===== src/rtl/calc_pkg.sv =====
// calc_pkg: shared types and constants for the calculator sequencer.
//   calc_state_t  sequencer state encoding (STATE_W bits)
//   OP_DIV_BIT    position of the divide opcode in the one-hot op vector
//   calc_digits   number of seven-segment hex digits for given W/RW
package calc_pkg;

    localparam int STATE_W = 3;

    typedef enum logic [STATE_W-1:0] {
        S_IDLE  = 3'd0,
        S_ISSUE = 3'd1,
        S_WAIT  = 3'd2,
        S_DONE  = 3'd3,
        S_HALT  = 3'd4
    } calc_state_t;

    localparam int OP_DIV_BIT = 0;

    // {A, B, result} displayed as hex nibbles
    function automatic int calc_digits(input int w, input int rw);
        return (2 * w + rw) / 4;
    endfunction

endpackage


===== src/rtl/calc_btn_edge.sv =====
// calc_btn_edge: rising-edge detector over NOP button lines with a priority
// pick; the highest newly pressed button wins, the others are dropped.
//   clk   in   clock
//   rst   in   synchronous active-high reset
//   btn   in   NOP  debounced button levels
//   pick  out  NOP  registered one-hot request (or zero), valid one cycle
module calc_btn_edge
    import calc_pkg::*;
#(
    parameter int NOP = 4
) (
    input  logic           clk,
    input  logic           rst,
    input  logic [NOP-1:0] btn,
    output logic [NOP-1:0] pick
);

    logic [NOP-1:0] btn_q;
    logic [NOP-1:0] req;
    logic [NOP-1:0] pick_d;

    assign req = btn & ~btn_q;

    // Ascending scan so the highest set bit overwrites any lower one.
    always_comb begin
        pick_d = '0;
        for (int i = 0; i < NOP; i++) begin
            if (req[i]) begin
                pick_d    = '0;
                pick_d[i] = 1'b1;
            end
        end
    end

    always_ff @(posedge clk) begin
        if (rst) begin
            btn_q <= '0;
            pick  <= '0;
        end else begin
            btn_q <= btn;
            pick  <= pick_d;
        end
    end

endmodule


===== src/rtl/calc_ctrl_param.sv =====
// calc_ctrl_param: calculator sequencer between board switches/buttons and a
// multi-cycle ALU. Latches operands and a one-hot opcode on a button press,
// issues one ALU operation, registers its result and drives the display.
//   clk, rst          clock, synchronous active-high reset
//   sw_i              {A, B} operand switches
//   btn_i             one-hot op request buttons (bit OP_DIV_BIT = divide)
//   acc_mode_i        take A from result_o[W-1:0] instead of the switches
//   clr_i             leave HALT
//   alu_start_o/op_o/a_o/b_o   ALU request side
//   alu_busy_i/res_i           ALU completion side
//   result_o          last good result
//   seg_num_o/en_o    {A, B, result} hex digits and their enables
//   err_div0_o/tmo_o  halt reasons
//
// state   | meaning
// --------+---------------------------------------------------------------
// S_IDLE  | waiting for a request, operand digits shown
// S_ISSUE | one-cycle ALU start pulse
// S_WAIT  | waiting for busy 1->0, bounded by TIMEOUT cycles
// S_DONE  | result shown; accepts the next request like IDLE
// S_HALT  | divide-by-zero or timeout, display dark until clr_i
module calc_ctrl_param
    import calc_pkg::*;
#(
    parameter int W       = 4,
    parameter int RW      = 2 * W,
    parameter int NOP     = 4,
    parameter int TIMEOUT = 64
) (
    input  logic                              clk,
    input  logic                              rst,
    input  logic [2*W-1:0]                    sw_i,
    input  logic [NOP-1:0]                    btn_i,
    input  logic                              acc_mode_i,
    input  logic                              clr_i,
    output logic                              alu_start_o,
    output logic [NOP-1:0]                    alu_op_o,
    output logic [W-1:0]                      alu_a_o,
    output logic [W-1:0]                      alu_b_o,
    input  logic                              alu_busy_i,
    input  logic [RW-1:0]                     alu_res_i,
    output logic [RW-1:0]                     result_o,
    output logic [2*W+RW-1:0]                 seg_num_o,
    output logic [calc_digits(W, RW)-1:0]     seg_en_o,
    output logic                              err_div0_o,
    output logic                              err_tmo_o
);

    localparam int DIGITS = calc_digits(W, RW);
    localparam int TW     = (TIMEOUT > 2) ? $clog2(TIMEOUT) : 1;

    localparam logic [DIGITS-1:0] MASK_OPS = {{(2 * W / 4){1'b1}}, {(RW / 4){1'b0}}};
    localparam logic [DIGITS-1:0] MASK_ALL = '1;
    localparam logic [DIGITS-1:0] MASK_OFF = '0;
    localparam logic [TW-1:0]     TMO_LAST = TW'(TIMEOUT - 1);

    calc_state_t    state;
    logic [NOP-1:0] req;
    logic           busy_q;
    logic [TW-1:0]  tmo_cnt;
    logic [W-1:0]   sw_a;
    logic [W-1:0]   sw_b;

    assign sw_a = sw_i[2*W-1:W];
    assign sw_b = sw_i[W-1:0];

    calc_btn_edge #(.NOP(NOP)) u_btn_edge (
        .clk  (clk),
        .rst  (rst),
        .btn  (btn_i),
        .pick (req)
    );

    assign seg_num_o = {alu_a_o, alu_b_o, result_o};

    always_ff @(posedge clk) begin
        if (rst) begin
            state       <= S_IDLE;
            busy_q      <= 1'b0;
            tmo_cnt     <= '0;
            alu_start_o <= 1'b0;
            alu_op_o    <= '0;
            alu_a_o     <= '0;
            alu_b_o     <= '0;
            result_o    <= '0;
            seg_en_o    <= '0;
            err_div0_o  <= 1'b0;
            err_tmo_o   <= 1'b0;
        end else begin
            busy_q      <= alu_busy_i;
            alu_start_o <= 1'b0;

            case (state)
                S_IDLE, S_DONE: begin
                    seg_en_o <= (state == S_DONE) ? MASK_ALL : MASK_OPS;
                    if (|req) begin
                        if (req[OP_DIV_BIT] && (sw_b == '0)) begin
                            state      <= S_HALT;
                            err_div0_o <= 1'b1;
                            alu_op_o   <= '0;
                            seg_en_o   <= MASK_OFF;
                        end else begin
                            state       <= S_ISSUE;
                            alu_start_o <= 1'b1;
                            alu_op_o    <= req;
                            alu_a_o     <= acc_mode_i ? result_o[W-1:0] : sw_a;
                            alu_b_o     <= sw_b;
                            seg_en_o    <= MASK_OPS;
                        end
                    end
                end

                S_ISSUE: begin
                    state    <= S_WAIT;
                    tmo_cnt  <= '0;
                    seg_en_o <= MASK_OPS;
                end

                S_WAIT: begin
                    // A completion on the last allowed cycle still counts.
                    if (busy_q && !alu_busy_i) begin
                        state    <= S_DONE;
                        result_o <= alu_res_i;
                        seg_en_o <= MASK_ALL;
                    end else if (tmo_cnt == TMO_LAST) begin
                        state     <= S_HALT;
                        err_tmo_o <= 1'b1;
                        alu_op_o  <= '0;
                        seg_en_o  <= MASK_OFF;
                    end else begin
                        tmo_cnt <= tmo_cnt + 1'b1;
                    end
                end

                S_HALT: begin
                    alu_op_o <= '0;
                    seg_en_o <= MASK_OFF;
                    if (clr_i) begin
                        state      <= S_IDLE;
                        err_div0_o <= 1'b0;
                        err_tmo_o  <= 1'b0;
                        seg_en_o   <= MASK_OPS;
                    end
                end

                default: begin
                    // Corrupted encoding: park safely, no error reason claimed.
                    state      <= S_HALT;
                    alu_op_o   <= '0;
                    err_div0_o <= 1'b0;
                    err_tmo_o  <= 1'b0;
                    seg_en_o   <= MASK_OFF;
                end
            endcase
        end
    end

endmodule

===== config.mk =====
export PLATFORM = ihp-sg13g2
export DESIGN_NAME = calc_ctrl_param
export DESIGN_NICKNAME = d
export VERILOG_FILES = /design/src/rtl/calc_pkg.sv /design/src/rtl/calc_btn_edge.sv /design/src/rtl/calc_ctrl_param.sv
export SDC_FILE = /design/constraint.sdc
export NUM_CORES = 1
export LEC_CHECK = 0
export ABC_CLOCK_PERIOD_IN_PS = 1600
export BUFFER_PORTS_ARGS = -buffer_cell sg13g2_buf_4
export CORE_ASPECT_RATIO = 1.1
export CORE_MARGIN = 24
export CORE_UTILIZATION = 55
export CTS_CLUSTER_DIAMETER = 200
export DETAILED_ROUTE_END_ITERATION = 10
export GPL_TIMING_DRIVEN = 0
export PLACE_DENSITY = 0.82
export SETUP_SLACK_MARGIN = 0.5
export SYNTH_ARGS = -nofsm -noshare
export SYNTH_HDL_FRONTEND = slang
export SYNTH_SLANG_ARGS = --single-unit

===== constraint.sdc =====
create_clock -name clk -period 1.6 [get_ports clk]
set_input_delay 0.24 -clock clk [delete_from_list [all_inputs] [get_ports clk]]
set_output_delay 0.24 -clock clk [all_outputs]
set_load 0.005 [all_outputs]

===== ihp-sg13g2_excerpts/config.mk =====
# From ihp-sg13g2/config.mk (excerpt)
# The design's config.mk overrides what is set with ?=.
export DONT_USE_CELLS += \
sg13g2_lgcp_1 \
sg13g2_sighold \
sg13g2_slgcp_1 \
sg13g2_dfrbp_2
export IO_PLACER_V ?= Metal2
export IO_PLACER_H ?= Metal3
export MIN_ROUTING_LAYER    ?= Metal2
export MAX_ROUTING_LAYER    ?= Metal5

===== ihp-sg13g2_excerpts/tech.lef =====
# From ihp-sg13g2/lef/sg13g2_tech.lef (excerpt)
LAYER Metal1
  TYPE ROUTING ;
  DIRECTION HORIZONTAL ;
  PITCH 0.42 ;
  WIDTH 0.16 ;
END Metal1
LAYER Metal2
  TYPE ROUTING ;
  DIRECTION VERTICAL ;
  PITCH 0.48 ;
  WIDTH 0.20 ;
END Metal2
LAYER Metal3
  TYPE ROUTING ;
  DIRECTION HORIZONTAL ;
  PITCH 0.42 ;
  WIDTH 0.20 ;
END Metal3
LAYER Metal4
  TYPE ROUTING ;
  DIRECTION VERTICAL ;
  PITCH 0.48 ;
  WIDTH 0.20 ;
END Metal4
LAYER Metal5
  TYPE ROUTING ;
  DIRECTION HORIZONTAL ;
  PITCH 0.42 ;
  WIDTH 0.20 ;
END Metal5
# From ihp-sg13g2/lef/sg13g2_stdcell.lef (excerpt)
SITE CoreSite
  CLASS CORE ;
  SIZE 0.48 BY 3.78 ;
END CoreSite

===== ihp-sg13g2_excerpts/setRC.tcl =====
# From ihp-sg13g2/setRC.tcl (excerpt)
# kohm/um and pF/um, for estimates until the routed wires are extracted.
set_layer_rc -layer Metal2 -resistance 2.53519E-03 -capacitance 1.69121E-04
set_layer_rc -layer Metal3 -resistance 1.54329E-03 -capacitance 1.82832E-04
set_layer_rc -layer Metal4 -resistance 6.31424E-04 -capacitance 1.66454E-04
set_layer_rc -layer Metal5 -resistance 6.84051E-04 -capacitance 8.57431E-05
set_wire_rc -signal -resistance 2.07259E-03 -capacitance 1.73072E-04
set_wire_rc -clock -resistance 2.48603E-03 -capacitance 1.44812E-04

===== ihp-sg13g2_excerpts/cells.lib =====
/* Parts of the Liberty data used for synthesis and timing (excerpt, values as in the source).
   Cells: for some kinds of gate, the type with the most total area after synthesis (run 1). Some
   cells of the worst setup path after layout (run 1) are included. Some of that path's arcs have
   their delay table, with only the index points near the path's slews and loads. Further tables are
   examples, with their first few index points only. Other cells, attributes and tables are omitted.
   */
/* ihp-sg13g2/lib/sg13g2_stdcell_typ_1p20V_25C.lib */
library (sg13g2_stdcell_typ_1p20V_25C) {
  delay_model : table_lookup;
  capacitive_load_unit (1,pf);
  leakage_power_unit : "1pW";
  time_unit : "1ns";
  voltage_unit : "1V";
  input_threshold_pct_fall : 50;
  input_threshold_pct_rise : 50;
  nom_temperature : 25;
  nom_voltage : 1.2;
  output_threshold_pct_fall : 50;
  output_threshold_pct_rise : 50;
  slew_lower_threshold_pct_fall : 20;
  slew_lower_threshold_pct_rise : 20;
  slew_upper_threshold_pct_fall : 80;
  slew_upper_threshold_pct_rise : 80;
  operating_conditions (sg13g2_stdcell_typ_1p20V_25C) {
    process : 1;
    temperature : 25;
    voltage : 1.2;
  }
  lu_table_template (TIMING_DELAY_7x7ds1) {
    variable_1 : input_net_transition;
    variable_2 : total_output_net_capacitance;
  }
  power_lut_template (passive_POWER_7x1ds1) {
    variable_1 : input_transition_time;
  }
  cell (sg13g2_a21oi_1) {
    area : 9.072;
    cell_leakage_power : 114.477;
    pin (Y) {
      direction : "output";
      function : "!((A1*A2)+B1)";
    }
    pin (A1) {
      direction : "input";
      capacitance : 0.00301392;
    }
    pin (A2) {
      direction : "input";
      capacitance : 0.00304949;
    }
    pin (B1) {
      direction : "input";
      capacitance : 0.00287829;
    }
  }
  cell (sg13g2_buf_8) {
    area : 23.5872;
    pin (X) {
      direction : "output";
      function : "A";
      timing () {
        related_pin : "A";
        timing_sense : positive_unate;
        timing_type : combinational;
        cell_rise (TIMING_DELAY_7x7ds1) {
          index_1 ("0.0186, 0.0966, 0.174, 0.3294");
          index_2 ("0.001, 0.1872");
          values ( \
            "0.0558704, 0.128711", \
            "0.0936785, 0.167695", \
            "0.118276, 0.194256", \
            "0.153844, 0.234287" \
          );
        }
      }
    }
    pin (A) {
      direction : "input";
      capacitance : 0.00856578;
    }
  }
  cell (sg13g2_dfrbpq_1) {
    area : 48.9888;
    cell_leakage_power : 510.516;
    pin (Q) {
      direction : "output";
      function : "IQ";
    }
    pin (CLK) {
      direction : "input";
      capacitance : 0.00276968;
      internal_power () {
        rise_power (passive_POWER_7x1ds1) {
          index_1 ("0.0186, 0.0966");
          values ( \
            "0.0110468, 0.0106605" \
          );
        }
      }
    }
    pin (D) {
      direction : "input";
      capacitance : 0.00141962;
    }
    pin (RESET_B) {
      direction : "input";
      capacitance : 0.00508666;
    }
    ff (IQ,IQN) {
      clear : "RESET_B'";
      clocked_on : "CLK";
      next_state : "D";
    }
  }
  cell (sg13g2_dfrbpq_2) {
    area : 50.8032;
    pin (Q) {
      direction : "output";
      function : "IQ";
      timing () {
        related_pin : "CLK";
        timing_sense : non_unate;
        timing_type : rising_edge;
        cell_rise (TIMING_DELAY_7x7ds1) {
          index_1 ("0.0186, 0.0966");
          index_2 ("0.001, 0.0468, 0.078");
          values ( \
            "0.167479, 0.239245, 0.282804", \
            "0.205028, 0.276785, 0.320311" \
          );
        }
      }
    }
    pin (CLK) {
      direction : "input";
      capacitance : 0.00277906;
    }
    pin (D) {
      direction : "input";
      capacitance : 0.00142328;
    }
    pin (RESET_B) {
      direction : "input";
      capacitance : 0.00513072;
    }
    ff (IQ,IQN) {
      clear : "RESET_B'";
      clocked_on : "CLK";
      next_state : "D";
    }
  }
  cell (sg13g2_nand2_1) {
    area : 7.2576;
    cell_leakage_power : 81.2456;
    pin (Y) {
      direction : "output";
      function : "!(A*B)";
    }
    pin (A) {
      direction : "input";
      capacitance : 0.00288593;
    }
    pin (B) {
      direction : "input";
      capacitance : 0.00297812;
    }
  }
  cell (sg13g2_nand2_2) {
    area : 10.8864;
    pin (Y) {
      direction : "output";
      function : "!(A*B)";
      timing () {
        related_pin : "B";
        timing_sense : negative_unate;
        timing_type : combinational;
        cell_fall (TIMING_DELAY_7x7ds1) {
          index_1 ("0.0186, 0.0966");
          index_2 ("0.001, 0.0468");
          values ( \
            "0.0335398, 0.133185", \
            "0.0573555, 0.170153" \
          );
        }
      }
    }
    pin (A) {
      direction : "input";
      capacitance : 0.00559162;
    }
    pin (B) {
      direction : "input";
      capacitance : 0.00571313;
    }
  }
  cell (sg13g2_nor3_2) {
    area : 16.3296;
    pin (Y) {
      direction : "output";
      function : "!(A+B+C)";
      timing () {
        related_pin : "B";
        timing_sense : negative_unate;
        timing_type : combinational;
        cell_rise (TIMING_DELAY_7x7ds1) {
          index_1 ("0.0186, 0.0966");
          index_2 ("0.001, 0.0468, 0.078");
          values ( \
            "0.0646975, 0.269395, 0.406645", \
            "0.0892436, 0.298488, 0.43628" \
          );
        }
      }
    }
    pin (A) {
      direction : "input";
      capacitance : 0.00575969;
    }
    pin (B) {
      direction : "input";
      capacitance : 0.0057518;
    }
    pin (C) {
      direction : "input";
      capacitance : 0.00557185;
    }
  }
  cell (sg13g2_xnor2_1) {
    area : 14.5152;
    pin (Y) {
      direction : "output";
      function : "!(A^B)";
      timing () {
        related_pin : "A";
        timing_sense : non_unate;
        timing_type : combinational;
        cell_rise (TIMING_DELAY_7x7ds1) {
          index_1 ("0.0186, 0.0966");
          index_2 ("0.001, 0.0234");
          values ( \
            "0.0543961, 0.186415", \
            "0.0819378, 0.218583" \
          );
        }
      }
    }
    pin (A) {
      direction : "input";
      capacitance : 0.00562179;
    }
    pin (B) {
      direction : "input";
      capacitance : 0.00508831;
    }
  }
}

# After elaboration in Yosys (flattened, before gate mapping)
# Cells that the tools add are included.
[totals]
register_bits = 45
word_cells = 91
[op_classes]
n_addsub = 1
n_eq_ne = 12
mux = 33
bitwise = 8
n_reduce_logical = 21
[ops]
columns = ["cell", "n"]
rows = [
  ["$mux 4", 10],
  ["$mux 3", 6],
  ["$pmux 4 s4", 1],
  ["$mux 6", 2],
  ["$ne 2x2->1 const B", 6],
  ["$pmux 3 s4", 1],
  ["$pmux 4 s3", 1],
  ["$pmux 6 s2", 1],
  ["$reduce_and 4->1", 3],
  ["$reduce_and 3->1", 3],
  ["$reduce_or 3->1", 3],
  ["$reduce_or 4->1", 2],
  ["$mux 1", 7],
  ["$add 6x1->6 const B", 1],
  ["$eq 3x2->1 const B", 2],
  ["$eq 6x6->1 const B", 1],
  ["$not 1->1", 6],
  ["$pmux 1 s3", 2],
  ["$reduce_or 2->1", 3],
  ["$and 4x4->4", 1],
  ["$logic_not 4->1", 1],
  ["$mux 2", 2],
  ["$not 4->4", 1],
  ["$eq 3x1->1 const B", 1],
  ["other kinds (7)", 8],
]

# Logic depth before layout (Yosys ltp)
# Gate-level depths: netlist (run 1).
[depth]
depth_word = 6
mapped_depth = 7
ltp_nobuf = 5

# Hierarchy
# From an unflattened synthesis (run 1), not the netlist that was laid out.
[hier_totals]
cells_unflattened = 237
area_unflattened_um2 = 3969.7
[by_module_without_submodules]
columns = ["module", "n_inst", "cells_per_inst", "area_per_inst_um2", "seq_area_each_um2"]
rows = [
  ["calc_ctrl_param", 1, 214, 3434.5, 1714.6],
  ["calc_btn_edge", 1, 23, 535.2, 391.9],
]

# Worst setup path before layout (run 1)
# Ideal clock, no wire load.
[synth_timing]
path_type = "flip-flop to flip-flop"
start = "register tmo_cnt[0]"
end = "register tmo_cnt[2]"
setup_time_ns = 0.126
arrival_ns = 0.829
required_ns = 1.474
path_slack_ns = 0.645
stages_incl_launch_ff = 6
n_path_buf = 0
synth_period_minus_slack_ns = 0.955
path_cell_list = "dfrbpq_1 > and3_2 > a21oi_2 > o21ai_1 > or4_1 > a21oi_1"
[synth_between]
elab_chain_cells = 4
elab_cells_between_ends = 7
[synth_rtl]
columns = ["item", "line", "source"]
rows = [
  ["start, declared", "calc_ctrl_param.sv:60", "logic [TW-1:0] tmo_cnt;"],
  ["start signal, assigned", "calc_ctrl_param.sv:131", "tmo_cnt <= tmo_cnt + 1'b1;"],
  ["$add 6x1->6", "calc_ctrl_param.sv:131", ""],
  ["$mux 6", "calc_ctrl_param.sv:125", "end else if (tmo_cnt == TMO_LAST) begin"],
  ["$mux 6", "calc_ctrl_param.sv:121", "if (busy_q && !alu_busy_i) begin"],
  ["$pmux 6 s2", "calc_ctrl_param.sv:93", "case (state)"],
]
# Several ways; a longest one is shown, not always the timed one. The select of a mux whose other input is x is not followed.
# A chain may end at the register's enable or synchronous reset.

# Worst setup path in the final report (run 1)
[layout_timing]
start = "register state[0]"
end = "register alu_b_o[1]"
[layout_between]
elab_chain_cells = 3
elab_cells_between_ends = 4
[layout_rtl]
columns = ["item", "line", "source"]
rows = [
  ["start, declared", "calc_ctrl_param.sv:57", "calc_state_t state;"],
  ["start signal, assigned", "calc_ctrl_param.sv:78", "state <= S_IDLE;"],
  ["start signal, assigned", "calc_ctrl_param.sv:98", "state <= S_HALT;"],
  ["start signal, assigned", "calc_ctrl_param.sv:103", "state <= S_ISSUE;"],
  ["$eq 3x2->1 / $logic_not 3->1 (equally long branches)", "calc_ctrl_param.sv:93", ""],
  ["$reduce_or 2->1 (*)", "calc_ctrl_param.sv:93", ""],
  ["$reduce_and 3->1 (no source line) (*)", "n/a", ""],
  ["end signal, assigned", "calc_ctrl_param.sv:107", "alu_b_o <= sw_b;"],
  ["end, declared", "calc_ctrl_param.sv:39", "output logic [W-1:0] alu_b_o,"],
]
# Mark *: on every way between the ends. The rest lies on a longest branch, timed or not.

# The excerpt's cells in the synthesized netlist (run 1)
[synth_cell_usage]
columns = ["lib_cell", "n", "total_area_um2"]
rows = [
  ["dfrbpq_1", 43, 2106.5],
  ["nand2_1", 42, 304.8],
  ["a21oi_1", 28, 254.0],
  ["nor3_2", 2, 32.7],
  ["buf_8", 1, 23.6],
  ["nand2_2", 2, 21.8],
  ["xnor2_1", 1, 14.5],
  ["other types (27)", 131, 1206.5],
  ["all cells", 250, 3964.4],
]

# Worst setup path after layout (run 1), arc by arc
# With extracted wires. A load is pins plus wire; the timer also models wire resistance, so a delay can differ from the table's value at that load.
[layout_launch]
path_type = "flip-flop to flip-flop"
launch_clk_at_ns = 0.2314
[layout_path_arcs]
columns = ["lib_cell", "pins", "edges", "input_wire_delay_ns", "input_slew_ns", "load_pF", "arc_delay_ns"]
rows = [
  ["dfrbpq_2", "CLK -> Q", "rise -> rise", 0.0000, 0.0527, 0.0209, 0.2149],
  ["buf_1", "A -> X", "rise -> rise", 0.0002, 0.0544, 0.0099, 0.0911],
  ["xnor2_1", "A -> Y", "rise -> rise", 0.0001, 0.0495, 0.0088, 0.1118],
  ["buf_2", "A -> X", "rise -> rise", 0.0001, 0.1038, 0.0173, 0.1210],
  ["nand2_2", "B -> Y", "rise -> fall", 0.0005, 0.0478, 0.0140, 0.0720],
  ["nor3_2", "B -> Y", "fall -> rise", 0.0002, 0.0716, 0.0164, 0.1510],
  ["buf_8", "A -> X", "rise -> rise", 0.0003, 0.1364, 0.0437, 0.1233],
  ["nand2_1", "B -> Y", "rise -> fall", 0.0003, 0.0386, 0.0073, 0.0686],
  ["a21oi_1", "A1 -> Y", "fall -> rise", 0.0001, 0.0532, 0.0042, 0.0773],
]
[layout_capture]
arrival_ns = 1.2642
required_ns = 1.6903
path_slack_ns = 0.4262

==> results summary, run 1 <==
Data on the critical path is required at its endpoint by ~1700 ps. STA classifies the critical path startpoint as a flop. During placement, the flow inserted port buffers numbering 66. The minimum setup slack after placement came out at approximately 330 ps. Broken down by cell family, the worst path's largest delay share belongs to buffers and inverters. Setup repair after global routing could not meet its margin everywhere. After clock tree synthesis, the clock-pin slew on the worst setup and hold paths is 50 ps. At the end of the flow, the number of nets in the layout was 423. In the layout the commonest cells are buf_4 (77), tiehi (43), dfrbpq_1 (41). The type of destination of the critical path is a flop.

After clock tree synthesis, the flow added hold-fix buffers numbering 0. The kind of path behind the tightest hold check is input pin to flop. The mean instance size in the synthesized netlist came out at 15.9 um^2. The final number of max-transition violations came out at 0.

The first-pass iteration count of the detailed router came out at 5. The clock buffer count from CTS is 9. The total die area came out at ~0.018 mm^2. The multiplexer share of the synthesized area came out at roughly 1.8%. The antenna cell count is 0.

Clock skew on the completed layout was measured at approximately 11 ps. For this configuration, the core starts out at a cell density of 59.1%. Max-cap violations in this run came to 0. The total length of routed wires is 9480 um. In the post-synthesis netlist, the biggest area contributors are dfrbpq_1 (53%), nand2_1 (7.7%), a21oi_1 (6.4%), o21ai_1 (4.1%), buf_1 (3.8%). The number of standard cells after synthesis came out at 250. The cell row count came out at 22.

The mean routed wirelength per cell is ~24 um. The area share of the largest cell type after synthesis is 53.1%. The sum of negative setup slack came out at 0 ps. The upper clock frequency limit is 852 MHz. The simple-gate area share of the yosys netlist is 25.4%. The width of the die is 129 um.

Traced cell by cell, the critical path runs through buf_1 > xnor2_1 > buf_2 > nand2_2 > nor3_2 > buf_8 > nand2_1 > a21oi_1. The final critical-path share of the clock period is 73.4%. The count of endpoints failing hold in the final timing report is 0. The area growth from synthesis to layout is 46.2%.

The master of the slowest instance on the critical path is dfrbpq_2. The clock passes through at most 2 buffers. The via density per instance came out at 5.39. The number of global-route vias before repair was approximately 2100.

The time the worst path needs with I/O delays and setup came out at 1170 ps. The number of antenna violations at the first check in global routing came out at 0. The TritonCTS sink count came out at 43. The number of tap cells added at floorplan is 0. The clock latency of the later-clocked register in the worst-skew pair came out at between 200 and 250 ps. The leakage power summed over all cells came out at 110 nW. The end-of-flow core utilization came out at ~86%. dfrbpq_1 takes more of the synthesized area than any other cell. The final weighted congestion in routability-driven placement came out at 0.553. After filler insertion, the fill cell instance count of the layout stands at 222. After synthesis, the largest family of logic cells by area is simple AND/OR/NAND/NOR gates. The final setup violation count came out at 0.

On the worst path, the slowest cell contributes a delay of 210 ps. In the routed design, unresolved DRC markers number 0. The sequential area share after synthesis came out at 53.1%. The compound-cell area share of the yosys netlist is 12.2%. The final route contains 2160 vias. The global routing usage summed across all routing layers came out at 6.75%. The remaining antenna violation count after routing came out at 0.

The slew at the pin closest to its max-slew limit is 252 ps. The critical path is of the flop to flop type. After synthesis the netlist holds a flip-flop and latch count of 43. TritonCTS built the clock tree. In this run the worst path has a maximum fanout of 7. The max-fanout violation count came out at 0. The H-tree level count came out at 3. The flow ran to the end, and the final reports show no timing, DRC or antenna violations. The HPWL after detailed placement is 6900 um. The die height came out at 137 um.

CTS placed an instance of buf_4 at the clock tree root. The core area is 0.00671 mm^2. The maximum number of pins on one net before global-route repair came out at 9. The buffering stage count on the worst path with inverters included is 3. The netlist area before placement came out at roughly 0.004 mm^2. The power density over cell area is 528 mW/mm^2. The worst endpoint data arrival time came out at 1260 ps.

The warning count from the yosys run is 1. The global route total overflow came out at 0. The first global-routing pass estimated 13300 um of wire. The I/O pin count is 68. The final critical-path setup slack is 426 ps. The maximum vdd ir drop is 0.00332 V.

The xor and xnor fraction of the mapped netlist area came out at 0.366%. The max-slew headroom at the worst pin came out at 90.0%. The iteration-0 DRC count of the detailed router is 123. In the final layout, the share of cells above drive strength 1 is 30.7%.

The number of different library cells in the post-synthesis netlist came out at 34. The library cell used most frequently in the layout, excluding fill and tap cells, is buf_4.
[report_power, final]
part / switching, W / internal [W]
logic: 0.000439 / 0.000491
clock network: 0.000244 / 0.000216
registers: 0.0000612 / 0.00161
total: 0.000744 / 0.00231
[synth_stat cells (all sizes together)]
cell type	instances
and2	6
dfrbpq	43
xnor2	1
nor2	22
nand2b	7
dlygate4sd1	1
or2	1
mux2	4
a221oi	1
nor2b	11
nand3b	3
nor4	2
nand2	44
nand3	4
tiehi	1
nor3	10
a21o	2
or4	1
a22oi	1
o21ai	18
and3	4
a21oi	29
inv	8
buf	26
[flip-flops by register name, summed over array words and instances (netlist names)]
name / cells
u_btn_edge.pick: 4
u_btn_edge.btn_q: 4
state: 3
seg_en_o: 2
busy_q: 1
err_tmo_o: 1
alu_op_o: 4
result_o: 8
tmo_cnt: 6
err_div0_o: 1
alu_b_o: 4
alu_start_o: 1
alu_a_o: 4
[final timing paths]
kind                            cells after the start                      startpoint                        endpoint  slack, ps
worst max-delay path                                8           state[0]$_SDFFE_PP0P_         alu_b_o[1]$_SDFFE_PP0P_        430
worst min-delay path                                2                        btn_i[2]  u_btn_edge.btn_q[2]$_SDFF_PP0_        170
worst max register to register                      8           state[0]$_SDFFE_PP0P_         alu_b_o[1]$_SDFFE_PP0P_        430
worst min register to register                      1  u_btn_edge.btn_q[0]$_SDFF_PP0_   u_btn_edge.pick[0]$_SDFF_PP0_        240
[cell type report]
class	count	area, um^2	share of cell area (%)
Timing Repair Buffer	95	1270	21.9
Clock buffer	9	131	2.25
Tie cell	43	312	5.39
Multi-Input combinational cell	171	1650	28.6
Clock inverter	5	27.2	0.470
Inverter	8	43.5	0.751
Buffer	27	249	4.29
Sequential cell	43	2110	36.4
[routing by layer]
metal	up-vias	track usage [%]	routed length [um]
Metal1	1104	-	-
Metal2	976	15.9	4790
Metal3	80	11.1	4270
Metal4	0	0.379	425
Metal5	-	0	0
[repair_timing]
action / 4_1_cts / 5_1_grt
pin swaps: 4 / 14
setup buffers: 6 / 15
resized for setup: 8 / 29
setup endpoints to repair: 27 / 32
[logic make-up (layout without fill, tap and decap cells)]
logic type / Yosys count / count (layout)
and+or+nand+nor: 115 / 115
xor gates and xnor gates: 1 / 1
DFF: 43 / 43
buffers and inverters: 35 / 144
muxes: 4 / 4
AOI/OAI and AO/OA: 51 / 51
other: 1 / 43
[stage by stage]
stage / total power, W / hold WS, ps / instances / instance area (um^2)
after global placement: 0.00234 / 232 / 358 / 5230
after CTS: 0.00287 / 158 / 386 / 5510
final: 0.00306 / 170 / 401 / 5800
after floorplan: 0.00206 / 227 / 292 / 4270
after detailed placement: 0.00237 / 232 / 366 / 5290
after global routing: 0.00319 / 147 / 401 / 5800
Power figures use the tool's default switching activity.
==> inputs of run 2 (changes only) <==
--- a/config.mk
+++ b/config.mk
@@ -5,15 +5,15 @@
 export SDC_FILE = /design/constraint.sdc
 export NUM_CORES = 1
 export LEC_CHECK = 0
-export ABC_CLOCK_PERIOD_IN_PS = 1600
+export ABC_CLOCK_PERIOD_IN_PS = 1100
 export BUFFER_PORTS_ARGS = -buffer_cell sg13g2_buf_4
 export CORE_ASPECT_RATIO = 1.1
 export CORE_MARGIN = 24
-export CORE_UTILIZATION = 55
+export CORE_UTILIZATION = 53
 export CTS_CLUSTER_DIAMETER = 200
 export DETAILED_ROUTE_END_ITERATION = 10
 export GPL_TIMING_DRIVEN = 0
-export PLACE_DENSITY = 0.82
+export PLACE_DENSITY = 0.79
 export SETUP_SLACK_MARGIN = 0.5
 export SYNTH_ARGS = -nofsm -noshare
 export SYNTH_HDL_FRONTEND = slang
==> constraint.sdc (replaced) <==
create_clock -name clk -period 1.1 [get_ports clk]
set_input_delay 0.165 -clock clk [delete_from_list [all_inputs] [get_ports clk]]
set_output_delay 0.165 -clock clk [all_outputs]
set_load 0.005 [all_outputs]
==> run 2 against run 1 <==
  * The flow now stops in global routing (5_1_grt)
  * Synthesized cell count stayed put
  * Synthesized area unchanged
==> results summary, run 2 <==
The minimum setup slack after placement is -154 ps (-480 ps). By count the netlist is led by dfrbpq_1 (43), nand2_1 (42), a21oi_1 (28). The cell row count was 23 (+4.5%). The die height is 139 um (+1.2%). The TritonCTS sink count is 43 (unchanged).

The number of storage elements in the synthesis netlist was 43 (unchanged). The maximum number of pins on one net before global-route repair is 9. The I/O pin count came to 68 (unchanged). After synthesis, the cell types taking the most area are dfrbpq_1 (53%), nand2_1 (7.7%), a21oi_1 (6.4%), o21ai_1 (4.1%), buf_1 (3.8%).

The biggest area contributor in the post-synthesis netlist is dfrbpq_1. The first error in the log reads "[ERROR DPL-0038] Utilization greater than 100%, impossible to legalize". It got as far as global routing (5_1_grt) and failed there. The number of placed instances, taps included was 366 (unchanged). The warning count from the yosys run came out at 1 (unchanged).

The area share of the largest cell type after synthesis is 53.1% (unchanged). The flow did not finish. The maximum clock path buffer count is 2 (unchanged). The sequential area share after synthesis is 53.1% (unchanged). The clock buffer count from CTS came out at 9 (unchanged). The total of buffers placed on input and output ports is 66 (unchanged).

After the last repair the worst path ends at a sequential cell input. The post-placement cell area is 0.00535 mm^2 (+1.2%). Among all cell types in the netlist, the one instantiated most often is dfrbpq_1. The mean instance size in the synthesized netlist is 15.9 um^2 (unchanged).

The width of the die is 130 um (+1.2%). The HPWL after detailed placement was 6950 um (+0.70%). The initial standard-cell utilization of the core is 55.6% (-3.6 points).

The final weighted congestion in routability-driven placement is 0.582 (+5.2%). The most used flip-flop cell after synthesis is dfrbpq_1. The H-tree level count came out at 3 (unchanged).

The root buffer cell chosen for the clock tree is buf_4. The number of standard cells after synthesis came out at 250 (unchanged). When the global-route repair_timing finished, the worst setup path ended at alu_a_o[0]$_SDFFE_PP0P_/D. The netlist area before placement is 0.00396 mm^2 (unchanged). The number of different library cells in the post-synthesis netlist is 34 (unchanged).
-- run 2: repair_timing --
action,CTS
resized for setup,116
setup buffers,57
pin swaps,31
hold buffers,0
endpoints found under the setup margin,78
-- run 2: per-stage QoR --
stage / utilization [%] / setup TNS [ps]
after CTS: 91.9 / 0
after detailed placement: 74.9 / -1370
after floorplan: - / 0
after global placement: 74.1 / 0
-- run 2: logic make-up after synthesis --
group	after synthesis	synth area share [%]
AO/OA/AOI/OAI	51	12.2
AND/OR/NAND/NOR	115	25.4
XOR/XNOR	1	0.366
multiplexers	4	1.83
other	1	0.183
buffers and inverters	35	6.96
flip-flops	43	53.1
==> inputs of run 3 (changes only) <==
--- a/config.mk
+++ b/config.mk
@@ -7,14 +7,11 @@
 export LEC_CHECK = 0
 export ABC_CLOCK_PERIOD_IN_PS = 1100
 export BUFFER_PORTS_ARGS = -buffer_cell sg13g2_buf_4
-export CORE_ASPECT_RATIO = 1.1
 export CORE_MARGIN = 24
-export CORE_UTILIZATION = 53
-export CTS_CLUSTER_DIAMETER = 200
+export CORE_UTILIZATION = 40
 export DETAILED_ROUTE_END_ITERATION = 10
 export GPL_TIMING_DRIVEN = 0
-export PLACE_DENSITY = 0.79
-export SETUP_SLACK_MARGIN = 0.5
+export PLACE_DENSITY_LB_ADDON = 0.15
 export SYNTH_ARGS = -nofsm -noshare
 export SYNTH_HDL_FRONTEND = slang
 export SYNTH_SLANG_ARGS = --single-unit
==> run 3 against run 2 <==
  * The run now ends clean
==> results summary, run 3 (synthesis gave the netlist of run 1 again) <==
In this run the standard cell core region covers 0.00939 mm^2. The number of cells on the worst reg-to-reg path is 5. The die height is 148 um (+6.4%). The finished layout holds 392 standard cells, fillers aside. The proportion of layout cells with a drive suffix above 1 came out at between 20% and 30%. The total die area is 0.0218 mm^2. The cell row count is 25 (+8.7%). The number of antenna diodes in the final layout is 0. The final number of max-transition violations came out at 0. The final non-filler cell area came out at 0.00559 mm^2. In the layout the commonest cells are buf_4 (77), tiehi (43), nand2_1 (41). The final setup violation count is 0.

Setup repair after global routing could not meet its margin everywhere. At the worst endpoint, the required time is 1200 ps. The worst setup path is of the flop to flop kind.

The number of global-route vias before repair came out at 2023. The clock buffer count from CTS came to 9 (unchanged). The clock latency of the later-clocked register in the worst-skew pair is 230 ps. The worst endpoint data arrival time is 1150 ps.

The first routing iteration left 80 violations. More flip-flops sit in one register than any other, and that register is result_o. The final clock skew is ~5.7 ps.

The global routing usage summed across all routing layers came out at 5.39%. The flow ran to the end, and the final reports show no timing, DRC or antenna violations. The mean routed wirelength per cell came out at approximately 21 um. The HPWL after detailed placement came to 6820 um (-1.9%).

The max-fanout violation count is 0. The I/O pin count came out at 68 (unchanged). The count of endpoints failing hold in the final timing report came out at 0. The overall power came out at between 0.004 and 0.005 W. The first-pass iteration count of the detailed router is 4. In the routed design, unresolved DRC markers number 0. The final critical-path share of the clock period came out at 94.9%.

Subtracting the final worst setup slack from the clock period gives 1040 ps. The total of buffers placed on input and output ports is 66 (unchanged). The largest fanout on the critical path came out at 5. The initial standard-cell utilization of the core is 42.2% (-13 points). The worst hold path was traced through 2 stages. Clock-pin slew was measured on the worst setup and hold paths at 50 ps. Compared with the post-synthesis result, the final layout area differs by 41.1%. The max-slew headroom at the worst pin came out at 89.0%. The largest registers in the layout are result_o: 8 flops, tmo_cnt: 6 flops. The maximum clock path buffer count was 2 (unchanged). The number of placed instances, taps included came out at 366 (unchanged). The maximum number of pins on one net before global-route repair came out at 9.

The global route total overflow is 0. The register with the most flip-flops in the layout has 8 of them. The area of all sequential standard cells is 0.00211 mm^2. After detailed routing, the number of vias per cell comes to a little over 5. Leaving out fill and tap cells, the most frequent cell in the layout is buf_4. The min-delay analysis places its worst path in the category input pin to flop. The post-placement cell area is 0.00529 mm^2 (-1.2%). The TritonCTS sink count is 43 (unchanged). The number of tap cells added at floorplan came out at 0. The remaining antenna violation count after routing came out at 0. The global-route wire length before repair is 12900 um. The leakage power summed over all cells came out at 272 nW.

The startpoint kind of the worst setup timing path is a flop. TritonCTS built the clock tree. The total number of vias is between 2000 and 2500. The cell chosen for the clock root is buf_4.

The power density over cell area came out at 750 mW/mm^2. For this run, the top clock speed supported by timing is 958 MHz. The number of antenna violations at the first check in global routing is 0.

The slew at the pin closest to its max-slew limit is 275 ps. The final net count came out at 414. Max-cap violations in this run came to 0.

The area used by multi-input combinational logic came out at 0.00160 mm^2. The maximum vdd ir drop came out at between 0.006 and 0.007 V. The number of hold buffers added after cts came out at 0 (unchanged).

The H-tree level count came to 3 (unchanged). Summed over all layers, the routed wires come to 8400 um. The final weighted congestion in routability-driven placement came out at 0.570 (-2.1%). The width of the die came out at 148 um (+13%).

The count of fill cells added during filler insertion came out at 515. The type of destination of the critical path is a flop.
==> run 3: cell type report <==
cell class / instances / area share, %
inverter: 8 / 0.778
tie: 43 / 5.58
timing repair buffer: 86 / 20.3
sequential: 43 / 37.8
clock buffer: 9 / 2.34
buffer: 27 / 4.18
clock inverter: 5 / 0.487
multi-input combinational: 171 / 28.6
==> run 3: final timing paths <==
check | start | to | slack [ps]
hold reg to reg | u_btn_edge.btn_q[0]$_SDFF_PP0_ | u_btn_edge.pick[0]$_SDFF_PP0_ | 250
setup / recovery | state[0]$_SDFFE_PP0P_ | state[0]$_SDFFE_PP0P_ | 60
setup reg to reg | state[0]$_SDFFE_PP0P_ | state[0]$_SDFFE_PP0P_ | 60
hold / removal | btn_i[2] | u_btn_edge.btn_q[2]$_SDFF_PP0_ | 90
==> run 3: power breakdown <==
part / internal, W / switching [W]
combinational: 0.000585 / 0.000527
clock: 0.000314 / 0.000353
sequential: 0.00234 / 0.0000792
total: 0.00324 / 0.000959
==> run 3: per-layer routing <==
metal	routed length (um)	vias up	GRT usage (%)
Metal5	31	-	0
Metal4	142	5	0
Metal3	4160	33	9.63
Metal2	4060	877	12.2
Metal1	-	1086	-
==> run 3: critical path, cell delays in order, from the launching register on <==
cell	delay, ps
dfrbpq_2	210
nand2b_1	160
nor3_2	170
a22oi_1	170
nand2b_1	130
a21oi_1	70
==> run 3: per-stage QoR <==
step	setup slack, ps	hold slack [ps]	TNS, ps	util, %
finish	56.1	92.6	0	59.6
global route	-26.0	76.0	-43.8	59.6
CTS	0.903	81.5	0	58.7
detailed placement	-109	237	-712	56.3
global placement	8.06	231	0	55.7
floorplan	145	227	0	-
==> run 3: repair_timing <==
item                                    in CTS  in global routing
setup buffers                                7                  5
gates cloned                                 0                  0
endpoints found under the setup margin      17                 21
pin swaps                                    3                  6
resized for setup                            3                 11
